## config.mk

```make
export PLATFORM = ihp-sg13g2
export DESIGN_NAME = f2c_queue_scheduler_flat
export DESIGN_NICKNAME = d
export VERILOG_FILES = /design/src/rtl/f2c_queue_scheduler_pkg.sv /design/src/rtl/f2c_queue_scheduler_if.sv /design/src/rtl/f2c_sched_ctx.sv /design/src/rtl/f2c_queue_scheduler.sv /design/src/flat_wrapper.sv
export SDC_FILE = /design/constraint.sdc
export NUM_CORES = 1
export LEC_CHECK = 0
export ABC_AREA = 1
export BUFFER_PORTS_ARGS = -buffer_cell sg13g2_buf_2
export CORE_AREA = 18 18 599 602
export CTS_CLUSTER_SIZE = 5
export DETAILED_ROUTE_END_ITERATION = 12
export DIE_AREA = 0 0 617 620
export PLACE_DENSITY_LB_ADDON = 0.1
export SLEW_MARGIN = 20
export SYNTH_ARGS = -nofsm -noshare
export SYNTH_HDL_FRONTEND = slang
export SYNTH_SLANG_ARGS = --single-unit
```

## constraint.sdc

```tcl
create_clock -name pcie_clk -period 10.7 [get_ports pcie_clk]
set_input_delay 2.14 -clock pcie_clk [delete_from_list [all_inputs] [get_ports pcie_clk]]
set_output_delay 2.14 -clock pcie_clk [all_outputs]
set_load 0.05 [all_outputs]
```

## src/rtl/f2c_queue_scheduler_pkg.sv

```systemverilog
// rtl/f2c_queue_scheduler_pkg.sv - shared types, sizes and ring free-space helper
package f2c_queue_scheduler_pkg;

    localparam int MAX_NB_APPS = 16;
    localparam int RB_AWIDTH   = 16;

    typedef enum logic [1:0] {
        ST_IDLE,
        ST_SEARCH,
        ST_OFFER,
        ST_BUSY
    } f2c_sched_state_t;

    // One slot is always kept empty so a full ring never looks empty.
    function automatic logic [RB_AWIDTH:0] rb_free(
        input logic [RB_AWIDTH-1:0] head,
        input logic [RB_AWIDTH-1:0] tail,
        input logic [RB_AWIDTH:0]   rb_size
    );
        logic [RB_AWIDTH:0] used;
        used = ({1'b0, tail} - {1'b0, head}) & (rb_size - (RB_AWIDTH+1)'(1));
        if (rb_size == '0) begin
            return '0;
        end
        return rb_size - (RB_AWIDTH+1)'(1) - used;
    endfunction

endpackage

```

## src/rtl/f2c_queue_scheduler_if.sv

```systemverilog
// rtl/f2c_queue_scheduler_if.sv - request/selection/completion handshake between scheduler and DMA engine
// master: scheduler (drives sel_*); slave: fpga2cpu DMA engine (drives req_*, sel_ready, dma_done, new_tail)
interface f2c_queue_scheduler_if
    import f2c_queue_scheduler_pkg::*;
();
    logic                 req_valid;
    logic [RB_AWIDTH-1:0] req_size;
    logic                 sel_valid;
    logic                 sel_ready;
    logic [3:0]           sel_id;
    logic [RB_AWIDTH-1:0] sel_head;
    logic [RB_AWIDTH-1:0] sel_tail;
    logic [63:0]          sel_kmem_addr;
    logic                 dma_done;
    logic [RB_AWIDTH-1:0] new_tail;

    modport master (
        input  req_valid, req_size, sel_ready, dma_done, new_tail,
        output sel_valid, sel_id, sel_head, sel_tail, sel_kmem_addr
    );

    modport slave (
        output req_valid, req_size, sel_ready, dma_done, new_tail,
        input  sel_valid, sel_id, sel_head, sel_tail, sel_kmem_addr
    );
endinterface

```

## src/rtl/f2c_sched_ctx.sv

```systemverilog
// rtl/f2c_sched_ctx.sv - per-queue tail register file with one write port and a combinational context read mux
// Ports: clk/resetn; wr_en/wr_id/wr_tail tail write; rd_id selects head/tail/kmem read-out; tails_flat exposes all tails
module f2c_sched_ctx
    import f2c_queue_scheduler_pkg::*;
#(
    parameter int NB_QUEUES = MAX_NB_APPS
) (
    input  logic                           clk,
    input  logic                           resetn,
    input  logic                           wr_en,
    input  logic [3:0]                     wr_id,
    input  logic [RB_AWIDTH-1:0]           wr_tail,
    input  logic [3:0]                     rd_id,
    input  logic [NB_QUEUES*RB_AWIDTH-1:0] heads_flat,
    input  logic [NB_QUEUES*64-1:0]        kmem_flat,
    output logic [RB_AWIDTH-1:0]           rd_head,
    output logic [RB_AWIDTH-1:0]           rd_tail,
    output logic [63:0]                    rd_kmem,
    output logic [NB_QUEUES*RB_AWIDTH-1:0] tails_flat
);

    logic [RB_AWIDTH-1:0] tails [NB_QUEUES];

    always_ff @(posedge clk) begin
        if (!resetn) begin
            for (int i = 0; i < NB_QUEUES; i++) begin
                tails[i] <= '0;
            end
        end else begin
            for (int i = 0; i < NB_QUEUES; i++) begin
                if (wr_en && (wr_id == 4'(i))) begin
                    tails[i] <= wr_tail;
                end
            end
        end
    end

    always_comb begin
        rd_head = '0;
        rd_tail = '0;
        rd_kmem = '0;
        for (int i = 0; i < NB_QUEUES; i++) begin
            if (rd_id == 4'(i)) begin
                rd_head = heads_flat[i*RB_AWIDTH +: RB_AWIDTH];
                rd_tail = tails[i];
                rd_kmem = kmem_flat[i*64 +: 64];
            end
        end
    end

    always_comb begin
        tails_flat = '0;
        for (int i = 0; i < NB_QUEUES; i++) begin
            tails_flat[i*RB_AWIDTH +: RB_AWIDTH] = tails[i];
        end
    end

endmodule

```

## src/rtl/f2c_queue_scheduler.sv

```systemverilog
// rtl/f2c_queue_scheduler.sv - work-conserving round-robin scheduler selecting the next FPGA-to-CPU ring
// Ports: pcie_clk/pcie_reset_n; total_core, rb_size, heads_flat, kmem_flat configuration and head inputs;
// sched (master) request/selection/completion handshake; tails_flat, err_spurious, stat_* status outputs.
// Build option: F2C_SCHED_STATS_EN enables the grant/skip/stall counters (tied to 0 otherwise).
module f2c_queue_scheduler
    import f2c_queue_scheduler_pkg::*;
#(
    parameter int NB_QUEUES = MAX_NB_APPS
) (
    input  logic                           pcie_clk,
    input  logic                           pcie_reset_n,
    input  logic [4:0]                     total_core,
    input  logic [25:0]                    rb_size,
    input  logic [NB_QUEUES*RB_AWIDTH-1:0] heads_flat,
    input  logic [NB_QUEUES*64-1:0]        kmem_flat,
    f2c_queue_scheduler_if.master          sched,
    output logic [NB_QUEUES*RB_AWIDTH-1:0] tails_flat,
    output logic                           err_spurious,
    output logic [31:0]                    stat_grants,
    output logic [31:0]                    stat_skips,
    output logic [31:0]                    stat_stalls
);

    f2c_sched_state_t     state;
    logic [3:0]           ptr;
    logic [4:0]           scan_cnt;
    logic [4:0]           tc_eff;
    logic [3:0]           cand;
    logic [3:0]           cand_next;
    logic [3:0]           done_next;
    logic [RB_AWIDTH-1:0] rd_head;
    logic [RB_AWIDTH-1:0] rd_tail;
    logic [63:0]          rd_kmem;
    logic [RB_AWIDTH:0]   cand_free;
    logic                 cand_fits;
    logic                 tail_we;
    logic                 unused_rb_size_hi;

    // Rings never exceed 2^RB_AWIDTH entries, so the upper size bits carry no information.
    assign unused_rb_size_hi = |rb_size[25:RB_AWIDTH+1];

    always_comb begin
        tc_eff = total_core;
        if (total_core == 5'd0) begin
            tc_eff = 5'd1;
        end else if (total_core > 5'(NB_QUEUES)) begin
            tc_eff = 5'(NB_QUEUES);
        end
    end

    // A pointer left beyond a shrunken queue count restarts the scan at queue 0.
    assign cand      = ({1'b0, ptr} >= tc_eff) ? 4'd0 : ptr;
    assign cand_next = (({1'b0, cand} + 5'd1) == tc_eff) ? 4'd0 : cand + 4'd1;
    assign done_next = (({1'b0, sched.sel_id} + 5'd1) >= tc_eff) ? 4'd0 : sched.sel_id + 4'd1;

    assign cand_free = rb_free(rd_head, rd_tail, rb_size[RB_AWIDTH:0]);
    assign cand_fits = (sched.req_size != '0) && ({1'b0, sched.req_size} <= cand_free);
    assign tail_we   = sched.dma_done && (state == ST_BUSY);

    f2c_sched_ctx #(
        .NB_QUEUES (NB_QUEUES)
    ) u_ctx (
        .clk        (pcie_clk),
        .resetn     (pcie_reset_n),
        .wr_en      (tail_we),
        .wr_id      (sched.sel_id),
        .wr_tail    (sched.new_tail),
        .rd_id      (cand),
        .heads_flat (heads_flat),
        .kmem_flat  (kmem_flat),
        .rd_head    (rd_head),
        .rd_tail    (rd_tail),
        .rd_kmem    (rd_kmem),
        .tails_flat (tails_flat)
    );

    always_ff @(posedge pcie_clk) begin
        if (!pcie_reset_n) begin
            state               <= ST_IDLE;
            ptr                 <= '0;
            scan_cnt            <= '0;
            err_spurious        <= 1'b0;
            sched.sel_valid     <= 1'b0;
            sched.sel_id        <= '0;
            sched.sel_head      <= '0;
            sched.sel_tail      <= '0;
            sched.sel_kmem_addr <= '0;
        end else begin
            err_spurious <= sched.dma_done && (state != ST_BUSY);
            case (state)
                ST_IDLE: begin
                    if (sched.req_valid) begin
                        state    <= ST_SEARCH;
                        scan_cnt <= '0;
                    end
                end
                ST_SEARCH: begin
                    if (!sched.req_valid) begin
                        state <= ST_IDLE;
                    end else if (cand_fits) begin
                        state               <= ST_OFFER;
                        sched.sel_valid     <= 1'b1;
                        sched.sel_id        <= cand;
                        sched.sel_head      <= rd_head;
                        sched.sel_tail      <= rd_tail;
                        sched.sel_kmem_addr <= rd_kmem;
                    end else begin
                        ptr      <= cand_next;
                        scan_cnt <= scan_cnt + 5'd1;
                        if (scan_cnt == tc_eff - 5'd1) begin
                            state <= ST_IDLE;
                        end
                    end
                end
                ST_OFFER: begin
                    if (sched.sel_ready) begin
                        state           <= ST_BUSY;
                        sched.sel_valid <= 1'b0;
                    end
                end
                ST_BUSY: begin
                    if (sched.dma_done) begin
                        ptr   <= done_next;
                        state <= ST_IDLE;
                    end
                end
                default: state <= ST_IDLE;
            endcase
        end
    end

`ifdef F2C_SCHED_STATS_EN
    logic grant_ev;
    logic skip_ev;
    logic stall_ev;

    assign grant_ev = (state == ST_OFFER) && sched.sel_ready;
    assign skip_ev  = (state == ST_SEARCH) && sched.req_valid && !cand_fits;
    assign stall_ev = skip_ev && (scan_cnt == tc_eff - 5'd1);

    always_ff @(posedge pcie_clk) begin
        if (!pcie_reset_n) begin
            stat_grants <= '0;
            stat_skips  <= '0;
            stat_stalls <= '0;
        end else begin
            if (grant_ev && (stat_grants != '1)) stat_grants <= stat_grants + 32'd1;
            if (skip_ev && (stat_skips != '1))   stat_skips  <= stat_skips + 32'd1;
            if (stall_ev && (stat_stalls != '1)) stat_stalls <= stat_stalls + 32'd1;
        end
    end
`else
    assign stat_grants = '0;
    assign stat_skips  = '0;
    assign stat_stalls = '0;
`endif

endmodule

```

## src/flat_wrapper.sv

```systemverilog
// flat-port wrapper written by rule: the top's interface ports become plain ports
module f2c_queue_scheduler_flat import f2c_queue_scheduler_pkg::*;
#(
    parameter int NB_QUEUES = MAX_NB_APPS
)
  (pcie_clk, pcie_reset_n, total_core, rb_size, heads_flat, kmem_flat, tails_flat, err_spurious, stat_grants, stat_skips, stat_stalls, sched_req_valid, sched_req_size, sched_sel_ready, sched_dma_done, sched_new_tail, sched_sel_valid, sched_sel_id, sched_sel_head, sched_sel_tail, sched_sel_kmem_addr);
  f2c_queue_scheduler_if sched_i ();
  input  logic pcie_clk;
  input  logic pcie_reset_n;
  input  logic [4:0] total_core;
  input  logic [25:0] rb_size;
  input  logic [NB_QUEUES*RB_AWIDTH-1:0] heads_flat;
  input  logic [NB_QUEUES*64-1:0] kmem_flat;
  output logic [NB_QUEUES*RB_AWIDTH-1:0] tails_flat;
  output logic err_spurious;
  output logic [31:0] stat_grants;
  output logic [31:0] stat_skips;
  output logic [31:0] stat_stalls;
  input wire logic [$bits(sched_i.req_valid)-1:0] sched_req_valid;
  input wire logic [$bits(sched_i.req_size)-1:0] sched_req_size;
  input wire logic [$bits(sched_i.sel_ready)-1:0] sched_sel_ready;
  input wire logic [$bits(sched_i.dma_done)-1:0] sched_dma_done;
  input wire logic [$bits(sched_i.new_tail)-1:0] sched_new_tail;
  output wire logic [$bits(sched_i.sel_valid)-1:0] sched_sel_valid;
  output wire logic [$bits(sched_i.sel_id)-1:0] sched_sel_id;
  output wire logic [$bits(sched_i.sel_head)-1:0] sched_sel_head;
  output wire logic [$bits(sched_i.sel_tail)-1:0] sched_sel_tail;
  output wire logic [$bits(sched_i.sel_kmem_addr)-1:0] sched_sel_kmem_addr;
  assign sched_i.req_valid = sched_req_valid;
  assign sched_i.req_size = sched_req_size;
  assign sched_i.sel_ready = sched_sel_ready;
  assign sched_i.dma_done = sched_dma_done;
  assign sched_i.new_tail = sched_new_tail;
  assign sched_sel_valid = sched_i.sel_valid;
  assign sched_sel_id = sched_i.sel_id;
  assign sched_sel_head = sched_i.sel_head;
  assign sched_sel_tail = sched_i.sel_tail;
  assign sched_sel_kmem_addr = sched_i.sel_kmem_addr;
  f2c_queue_scheduler #(.NB_QUEUES(NB_QUEUES)) u_core (.pcie_clk(pcie_clk), .pcie_reset_n(pcie_reset_n), .total_core(total_core), .rb_size(rb_size), .heads_flat(heads_flat), .kmem_flat(kmem_flat), .sched(sched_i), .tails_flat(tails_flat), .err_spurious(err_spurious), .stat_grants(stat_grants), .stat_skips(stat_skips), .stat_stalls(stat_stalls));
endmodule
```

==> run_results.csv, run 1 <==
group,metric,value,unit
sta,hold-worst-slack,0.287,ns
setup_path,slowest_delay,0.64,ns
sta,fin_crit,8.00,ns
global_routing,overflow,0,
yosys,synth-simple-area-share,31.8,%
global_routing,grt_use_total,13.2,%
finish,final_cell_mix,"buf_2 (1,703), nand2_1 (937), a22oi_1 (427), dfrbpq_1 (369), tiehi (369)",
sta,fin_crit_sh,74.7,%
die,nWellTaps,0,
setup_path,ff2ff_path_depth,37,
finish,fillers,24900,
setup_path,critical_path_class,"input port to flip-flop",
routing,drt.antenna.violating_nets,0,
yosys,synth_comb_area_leader,"simple AND/OR/NAND/NOR gates",
clocking,cts_hold_buf,0,
place,gp_congestion,0.667,
outcome,status,"complete, but fails checks",
sta,max_freq,125,MHz
setup_path,crit_fanout,8,
worst_hold_path,worstHoldStart,"u_core.sched.sel_head[0]",
clocking,cts_buffers,91,
clocking,cts_resized,0,
sta,hold_viol_final,0,
clocking,clkTransAtPathRegs,0.03,ns
die,ios,1802,
setup_path,cp.required,10.94,ns
routing,drt-pass1-iter-count,6,
sta,drv_slew,0,
yosys,synth_ff_type,"dfrbpq_1",
sta,max_slew_margin,65.4,%
outcome,violations,"max-fanout violations",
clocking,cts_buffer_depth,3,
routing,post_drt_via_cell_ratio,6.38,
clocking,cts_tree,"built",
yosys,yosysSeqAreaShare,36.7,%
setup_path,start_kind,"input port",
job,max_cap_viol_count,0,
finish,drive_gt1_share,35.5,%
global_routing,grt_pass1_wl,499000,um
setup_path,cp_data_arrival_time,8.23,ns
setup_path,crit_start,"total_core[4]",
finish,seqCellArea,18100,sq um
setup_path,endpoint_kind,"flip-flop",
yosys,netlist_instances,3755,
die,die-area,383000,sq um
setup_path,rr_startpoint,"u_core.ptr[3]",
routing,drt_wl_total,410000,um
sta,setup_tns,0,ns
finish,multiInputGateArea,26100,sq um
power,p_total,4.91,mW
die,die_h,620,um
yosys,synth-compound-area-share,20.5,%
setup_path,r2r_slack,4.37,ns
place,port_buffers,1696,
die,core_area,338000,sq um
yosys,ys_types,40,
routing,wl_per_cell,68.2,um
yosys,synth-xor-area-share,0.619,%
yosys,synth_warnings,1,
power,power_density,69.0,nW/um^2
global_routing,antenna_found_initial,76,
worst_hold_path,min_path_type,"flip-flop to flip-flop",
die,start_util,14.6,%
setup_path,cp_slowest_cell,"nor2_1",
clocking,postCtsSetupBuffers,0,
routing,post-route-drc-count,0,
sta,setup_violations,0,
yosys,syn_area_per_cell,13.1,sq um
clocking,cts-root-buf,"buf_16",
setup_path,timing.rr.end,"u_core.sched.sel_head[14]",
finish,nets,7332,
place,hpwl,367000,um
power,power_leakage,16900,nW
clocking,h-tree-depth,4,
sta,rsz0062_at_grt,"false",
clocking,clock-sinks,369,
yosys,ys_ff_latch,369,
routing,drt-initial-drc-count,3986,
worst_hold_path,whs_endpoint,"u_core.sched.sel_head[0]",
yosys,post_synth_instance_area,49300,sq um
worst_hold_path,whs_path_depth,2,
finish,area_growth,44.6,%
routing,num_vias,38400,
die,rows,154,
sta,drv_fanout,1,
finish,final_common_cell,"buf_2",
sta,tightestPinTransition,0.867,ns
die,dieWidth,617,um
global_routing,grt_max_degree,17,
yosys,synth.mux.area_fraction,0,%
sta,clock_skew,0.0295,ns
power,ir_worst_vdd,1.59,mV
clocking,clk_latency,0.38,ns
global_routing,grt_pass1_vias,37000,
-- worst max-delay path by stage --
stage	to	slack (ns)	depth (start not counted)
after floorplan	u_core.sched.sel_head[11]	5.37	44
after global placement	u_core.sched.sel_tail[15]	2.07	40
after detailed placement	u_core.sched.sel_tail[15]	2.03	40
after CTS	u_core.sched.sel_tail[15]	2.42	40
after global routing	u_core.sched.sel_tail[15]	1.94	40
final	u_core.sched.sel_head[14]	2.70	40
-- flip-flops by register name, summed over array words and instances (netlist names) --
| register | flops |
|---|---|
| u_core.scan_cnt | 5 |
| u_core.ptr | 4 |
| u_core.state | 2 |
| u_core.sched.sel_tail | 16 |
| u_core.sched.sel_head | 16 |
| u_core.sched.sel_kmem_addr | 64 |
| u_core.u_ctx.tails | 256 |
| u_core.sched.sel_id | 4 |
| u_core.sched.sel_valid | 1 |
| u_core.err_spurious | 1 |
-- kinds of logic (layout without fill, tap and decap cells) --
group	after synthesis	after routing
AO/OA/AOI/OAI	950	950
buffers and inverters	567	2338
other	2	496
XOR/XNOR	21	21
flip-flops	369	369
AND/OR/NAND/NOR	1846	1846
-- area by class of cell --
type                       instances  share of cell area (%)
antenna                           31                   0.237
clock buffer                      97                    6.18
clock inverter                     1                 0.00764
inverter                         179                    1.48
multi-input combinational       2817                    36.6
sequential                       369                    25.4
tie                              465                    4.74
timing repair buffer            2061                    25.4
-- critical path: cells and delay by family --
kind                      cells  cell delay [ns]
AOI/OAI and AO/OA             4             0.42
xor gates and xnor gates      1             0.11
buffers and inverters        12             2.43
and+or+nand+nor              23             3.11
-- stage by stage --
stage | area, sq um | utilization (%) | cells | setup slack [ns]
after floorplan | 52600 | - | 4218 | 5.37
after global placement | 66600 | 19.7 | 5891 | 2.07
after detailed placement | 66600 | 19.7 | 5891 | 2.03
after CTS | 71000 | 21.0 | 5989 | 2.42
after global routing | 71200 | 21.1 | 6019 | 1.94
final | 71200 | 21.1 | 6020 | 2.70
-- synth_stat cells (15+ instances only) --
cell type	number	share of area, %
o21ai_1	326	6.0
xnor2_1	17	0.50
a21oi_2	93	2.7
a221oi_1	38	1.1
buf_16	15	1.4
buf_4	26	0.77
buf_8	26	1.2
nand4_1	136	3.0
buf_1	299	4.4
nand3_1	129	2.4
nor2_2	166	3.7
nor2b_1	128	2.4
dfrbpq_1	369	37
inv_1	162	1.8
and4_1	19	0.56
nor4_1	35	0.77
nor3_1	46	0.85
a22oi_1	427	9.4
nor2_1	163	2.4
a21oi_1	63	1.2
nand2_1	937	14
nand2_2	39	0.86
buf_2	22	0.41
-- where the power goes --
group          switching, mW  internal [mW]  total (mW)
clock                  0.603           1.31        1.93
sequential            0.0289           1.93        1.96
combinational          0.708          0.316        1.02
-- layer usage --
| layer | track usage [%] | routed length, um |
|---|---|---|
| Metal2 | 31.9 | 205000 |
| Metal5 | 0.130 | 1820 |
| Metal4 | 1.76 | 28800 |
| Metal3 | 20.2 | 175000 |
No activity file was read; power rests on OpenSTA's default activity.
==> run 2, diff against run 1 <==
==> constraint.sdc (replaced) <==
create_clock -name pcie_clk -period 8.25 [get_ports pcie_clk]
set_input_delay 1.65 -clock pcie_clk [delete_from_list [all_inputs] [get_ports pcie_clk]]
set_output_delay 1.65 -clock pcie_clk [all_outputs]
set_load 0.05 [all_outputs]
==> run_results.csv, run 2 (same netlist as run 1, synthesis figures left out) <==
group,metric,value,unit
outcome,status,"complete, but fails checks",
outcome,violations,"max-fanout violations",
place,hpwl,369000,um
setup_path,cp.required,8.48,ns
sta,clock_skew,0.0203,ns
clocking,h-tree-depth,4,
finish,largest_register_ffs,256,
routing,drt_wl_total,412000,um
power,power_density,89.5,nW/um^2
clocking,postCtsSetupBuffers,0,
setup_path,ff2ff_path_depth,37,
setup_path,start_kind,"input port",
finish,postLayoutCellArea,71400,sq um
clocking,cts_buffer_depth,3,
clocking,clock-sinks,369,
sta,hold_viol_final,0,
power,power_leakage,16900,nW
place,gp_congestion,0.664,
routing,post_drt_via_cell_ratio,6.36,
place,port_buffers,1696,
global_routing,antenna_found_initial,80,
clocking,cts_resized,0,
finish,seqCellArea,18100,sq um
die,die-area,383000,sq um
setup_path,r2r_slack,2.49,ns
sta,max_freq,144,MHz
setup_path,slowest_delay,0.58,ns
sta,setup_violations,0,
setup_path,cp_slowest_cell,"nor2_1",
routing,drt-initial-drc-count,4013,
finish,area_growth,44.9,%
global_routing,overflow,0,
global_routing,grt_use_total,13.3,%
setup_path,rr_startpoint,"u_core.ptr[3]",
clocking,cts_hold_buf,0,
setup_path,endpoint_kind,"flip-flop",
worst_hold_path,min_path_type,"flip-flop to flip-flop",
setup_path,cpLargestDelayFamily,"simple AND/OR/NAND/NOR gates",
finish,drive_gt1_share,35.6,%
sta,rsz0062_at_grt,"false",
die,dieWidth,617,um
clocking,cts-root-buf,"buf_16",
clocking,clk_latency,0.36,ns
die,die_h,620,um
setup_path,timing.rr.end,"u_core.sched.sel_kmem_addr[42]",
sta,fin_crit_sh,84.2,%
power,ir_worst_vdd,3.23,mV
setup_path,crit_fanout,8,
finish,nets,7347,
setup_path,path_depth,40,
place,pre_cts_ws,0.552,ns
sta,max_slew_margin,66.9,%
finish,reg_top3,"u_core.u_ctx.tails: 256 flops, u_core.sched.sel_kmem_addr: 64 flops",
sta,setup_tns,0,ns
routing,drt.antenna.violating_nets,0,
clocking,cts_tree,"built",
global_routing,grt_max_degree,17,
die,ios,1802,
place,place_area,66800,sq um
global_routing,grt_pass1_vias,37000,
clocking,clkTransAtPathRegs,0.02,ns
finish,largest-register,"u_core.u_ctx.tails",
finish,final_cell_mix,"buf_2 (1,715), nand2_1 (937), a22oi_1 (427), dfrbpq_1 (369), tiehi (369)",
setup_path,crit_end,"u_core.sched.sel_kmem_addr[42]",
setup_path,critical_path_class,"input port to flip-flop",
power,p_total,6.39,mW
die,nWellTaps,0,
sta,drv_fanout,2,
routing,num_vias,38400,
finish,final_common_cell,"buf_2",
job,max_cap_viol_count,0,
setup_path,path_buf_inv,11,
setup_path,crit_start,"total_core[4]",
finish,fin_util,21.1,%
routing,post-route-drc-count,0,
die,start_util,14.6,%
finish,multiInputGateArea,26100,sq um
sta,setup_slack,1.31,ns
routing,drt-pass1-iter-count,5,
die,core_area,338000,sq um
global_routing,grt_pass1_wl,501000,um
sta,fin_crit,6.94,ns
routing,wl_per_cell,68.3,um
die,rows,154,
finish,fillers,25000,
sta,drv_slew,0,
sta,tightestPinTransition,0.829,ns
setup_path,cp_data_arrival_time,7.17,ns
clocking,cts_buffers,91,
-- run 2: cell count changes in the layout (fill, tap and decap cells not counted), sizes merged --
cell	delta
antennanp	+5
buf	+15
-- run 2: per-layer routing --
layer	vias to the layer above	wire length (um)	part of all wire (%)	global-route usage, %
Metal5	-	1880	0.46	0.124
Metal4	118	27800	6.7	1.93
Metal3	1809	174000	42	20.2
Metal2	19200	208000	50	32.0
Metal1	17300	-	-	-
-- run 2: final cells by class --
type / count / share of cell area, %
Clock buffer: 97 / 6.16
Tie cell: 465 / 4.73
Antenna cell: 36 / 0.274
Sequential cell: 369 / 25.3
Multi-Input combinational cell: 2817 / 36.5
Clock inverter: 1 / 0.00762
Timing Repair Buffer: 2076 / 25.5
Inverter: 179 / 1.47
-- run 2: worst min path at each step --
stage                                           to  cells after the start  slack [ns]                      from
after CTS                 u_core.sched.sel_head[6]                      2        0.29  u_core.sched.sel_head[6]
after global placement    u_core.sched.sel_head[6]                      2        0.28  u_core.sched.sel_head[6]
final                     u_core.sched.sel_head[1]                      2        0.29  u_core.sched.sel_head[1]
after detailed placement  u_core.sched.sel_head[6]                      2        0.28  u_core.sched.sel_head[6]
after global routing      u_core.sched.sel_tail[0]                      2        0.31  u_core.sched.sel_tail[0]
after floorplan                 u_core.scan_cnt[0]                      2        0.28        u_core.scan_cnt[0]
-- run 2: worst min-delay path, cell delays in order (launching register included) --
cell      delay [ns]
dfrbpq_1        0.17
inv_1           0.03
a21oi_1         0.05
-- run 2: power breakdown --
group	internal, mW	switching, mW
Combinational	0.413	0.924
Sequential	2.50	0.0391
Clock	1.70	0.792
Total	4.62	1.75
-- run 2: through the flow --
stage                     hold WS, ns  cells
after floorplan                 0.282   4218
after global placement          0.281   5906
after detailed placement        0.283   5906
after CTS                       0.290   6004
after global routing            0.309   6037
final                           0.287   6040
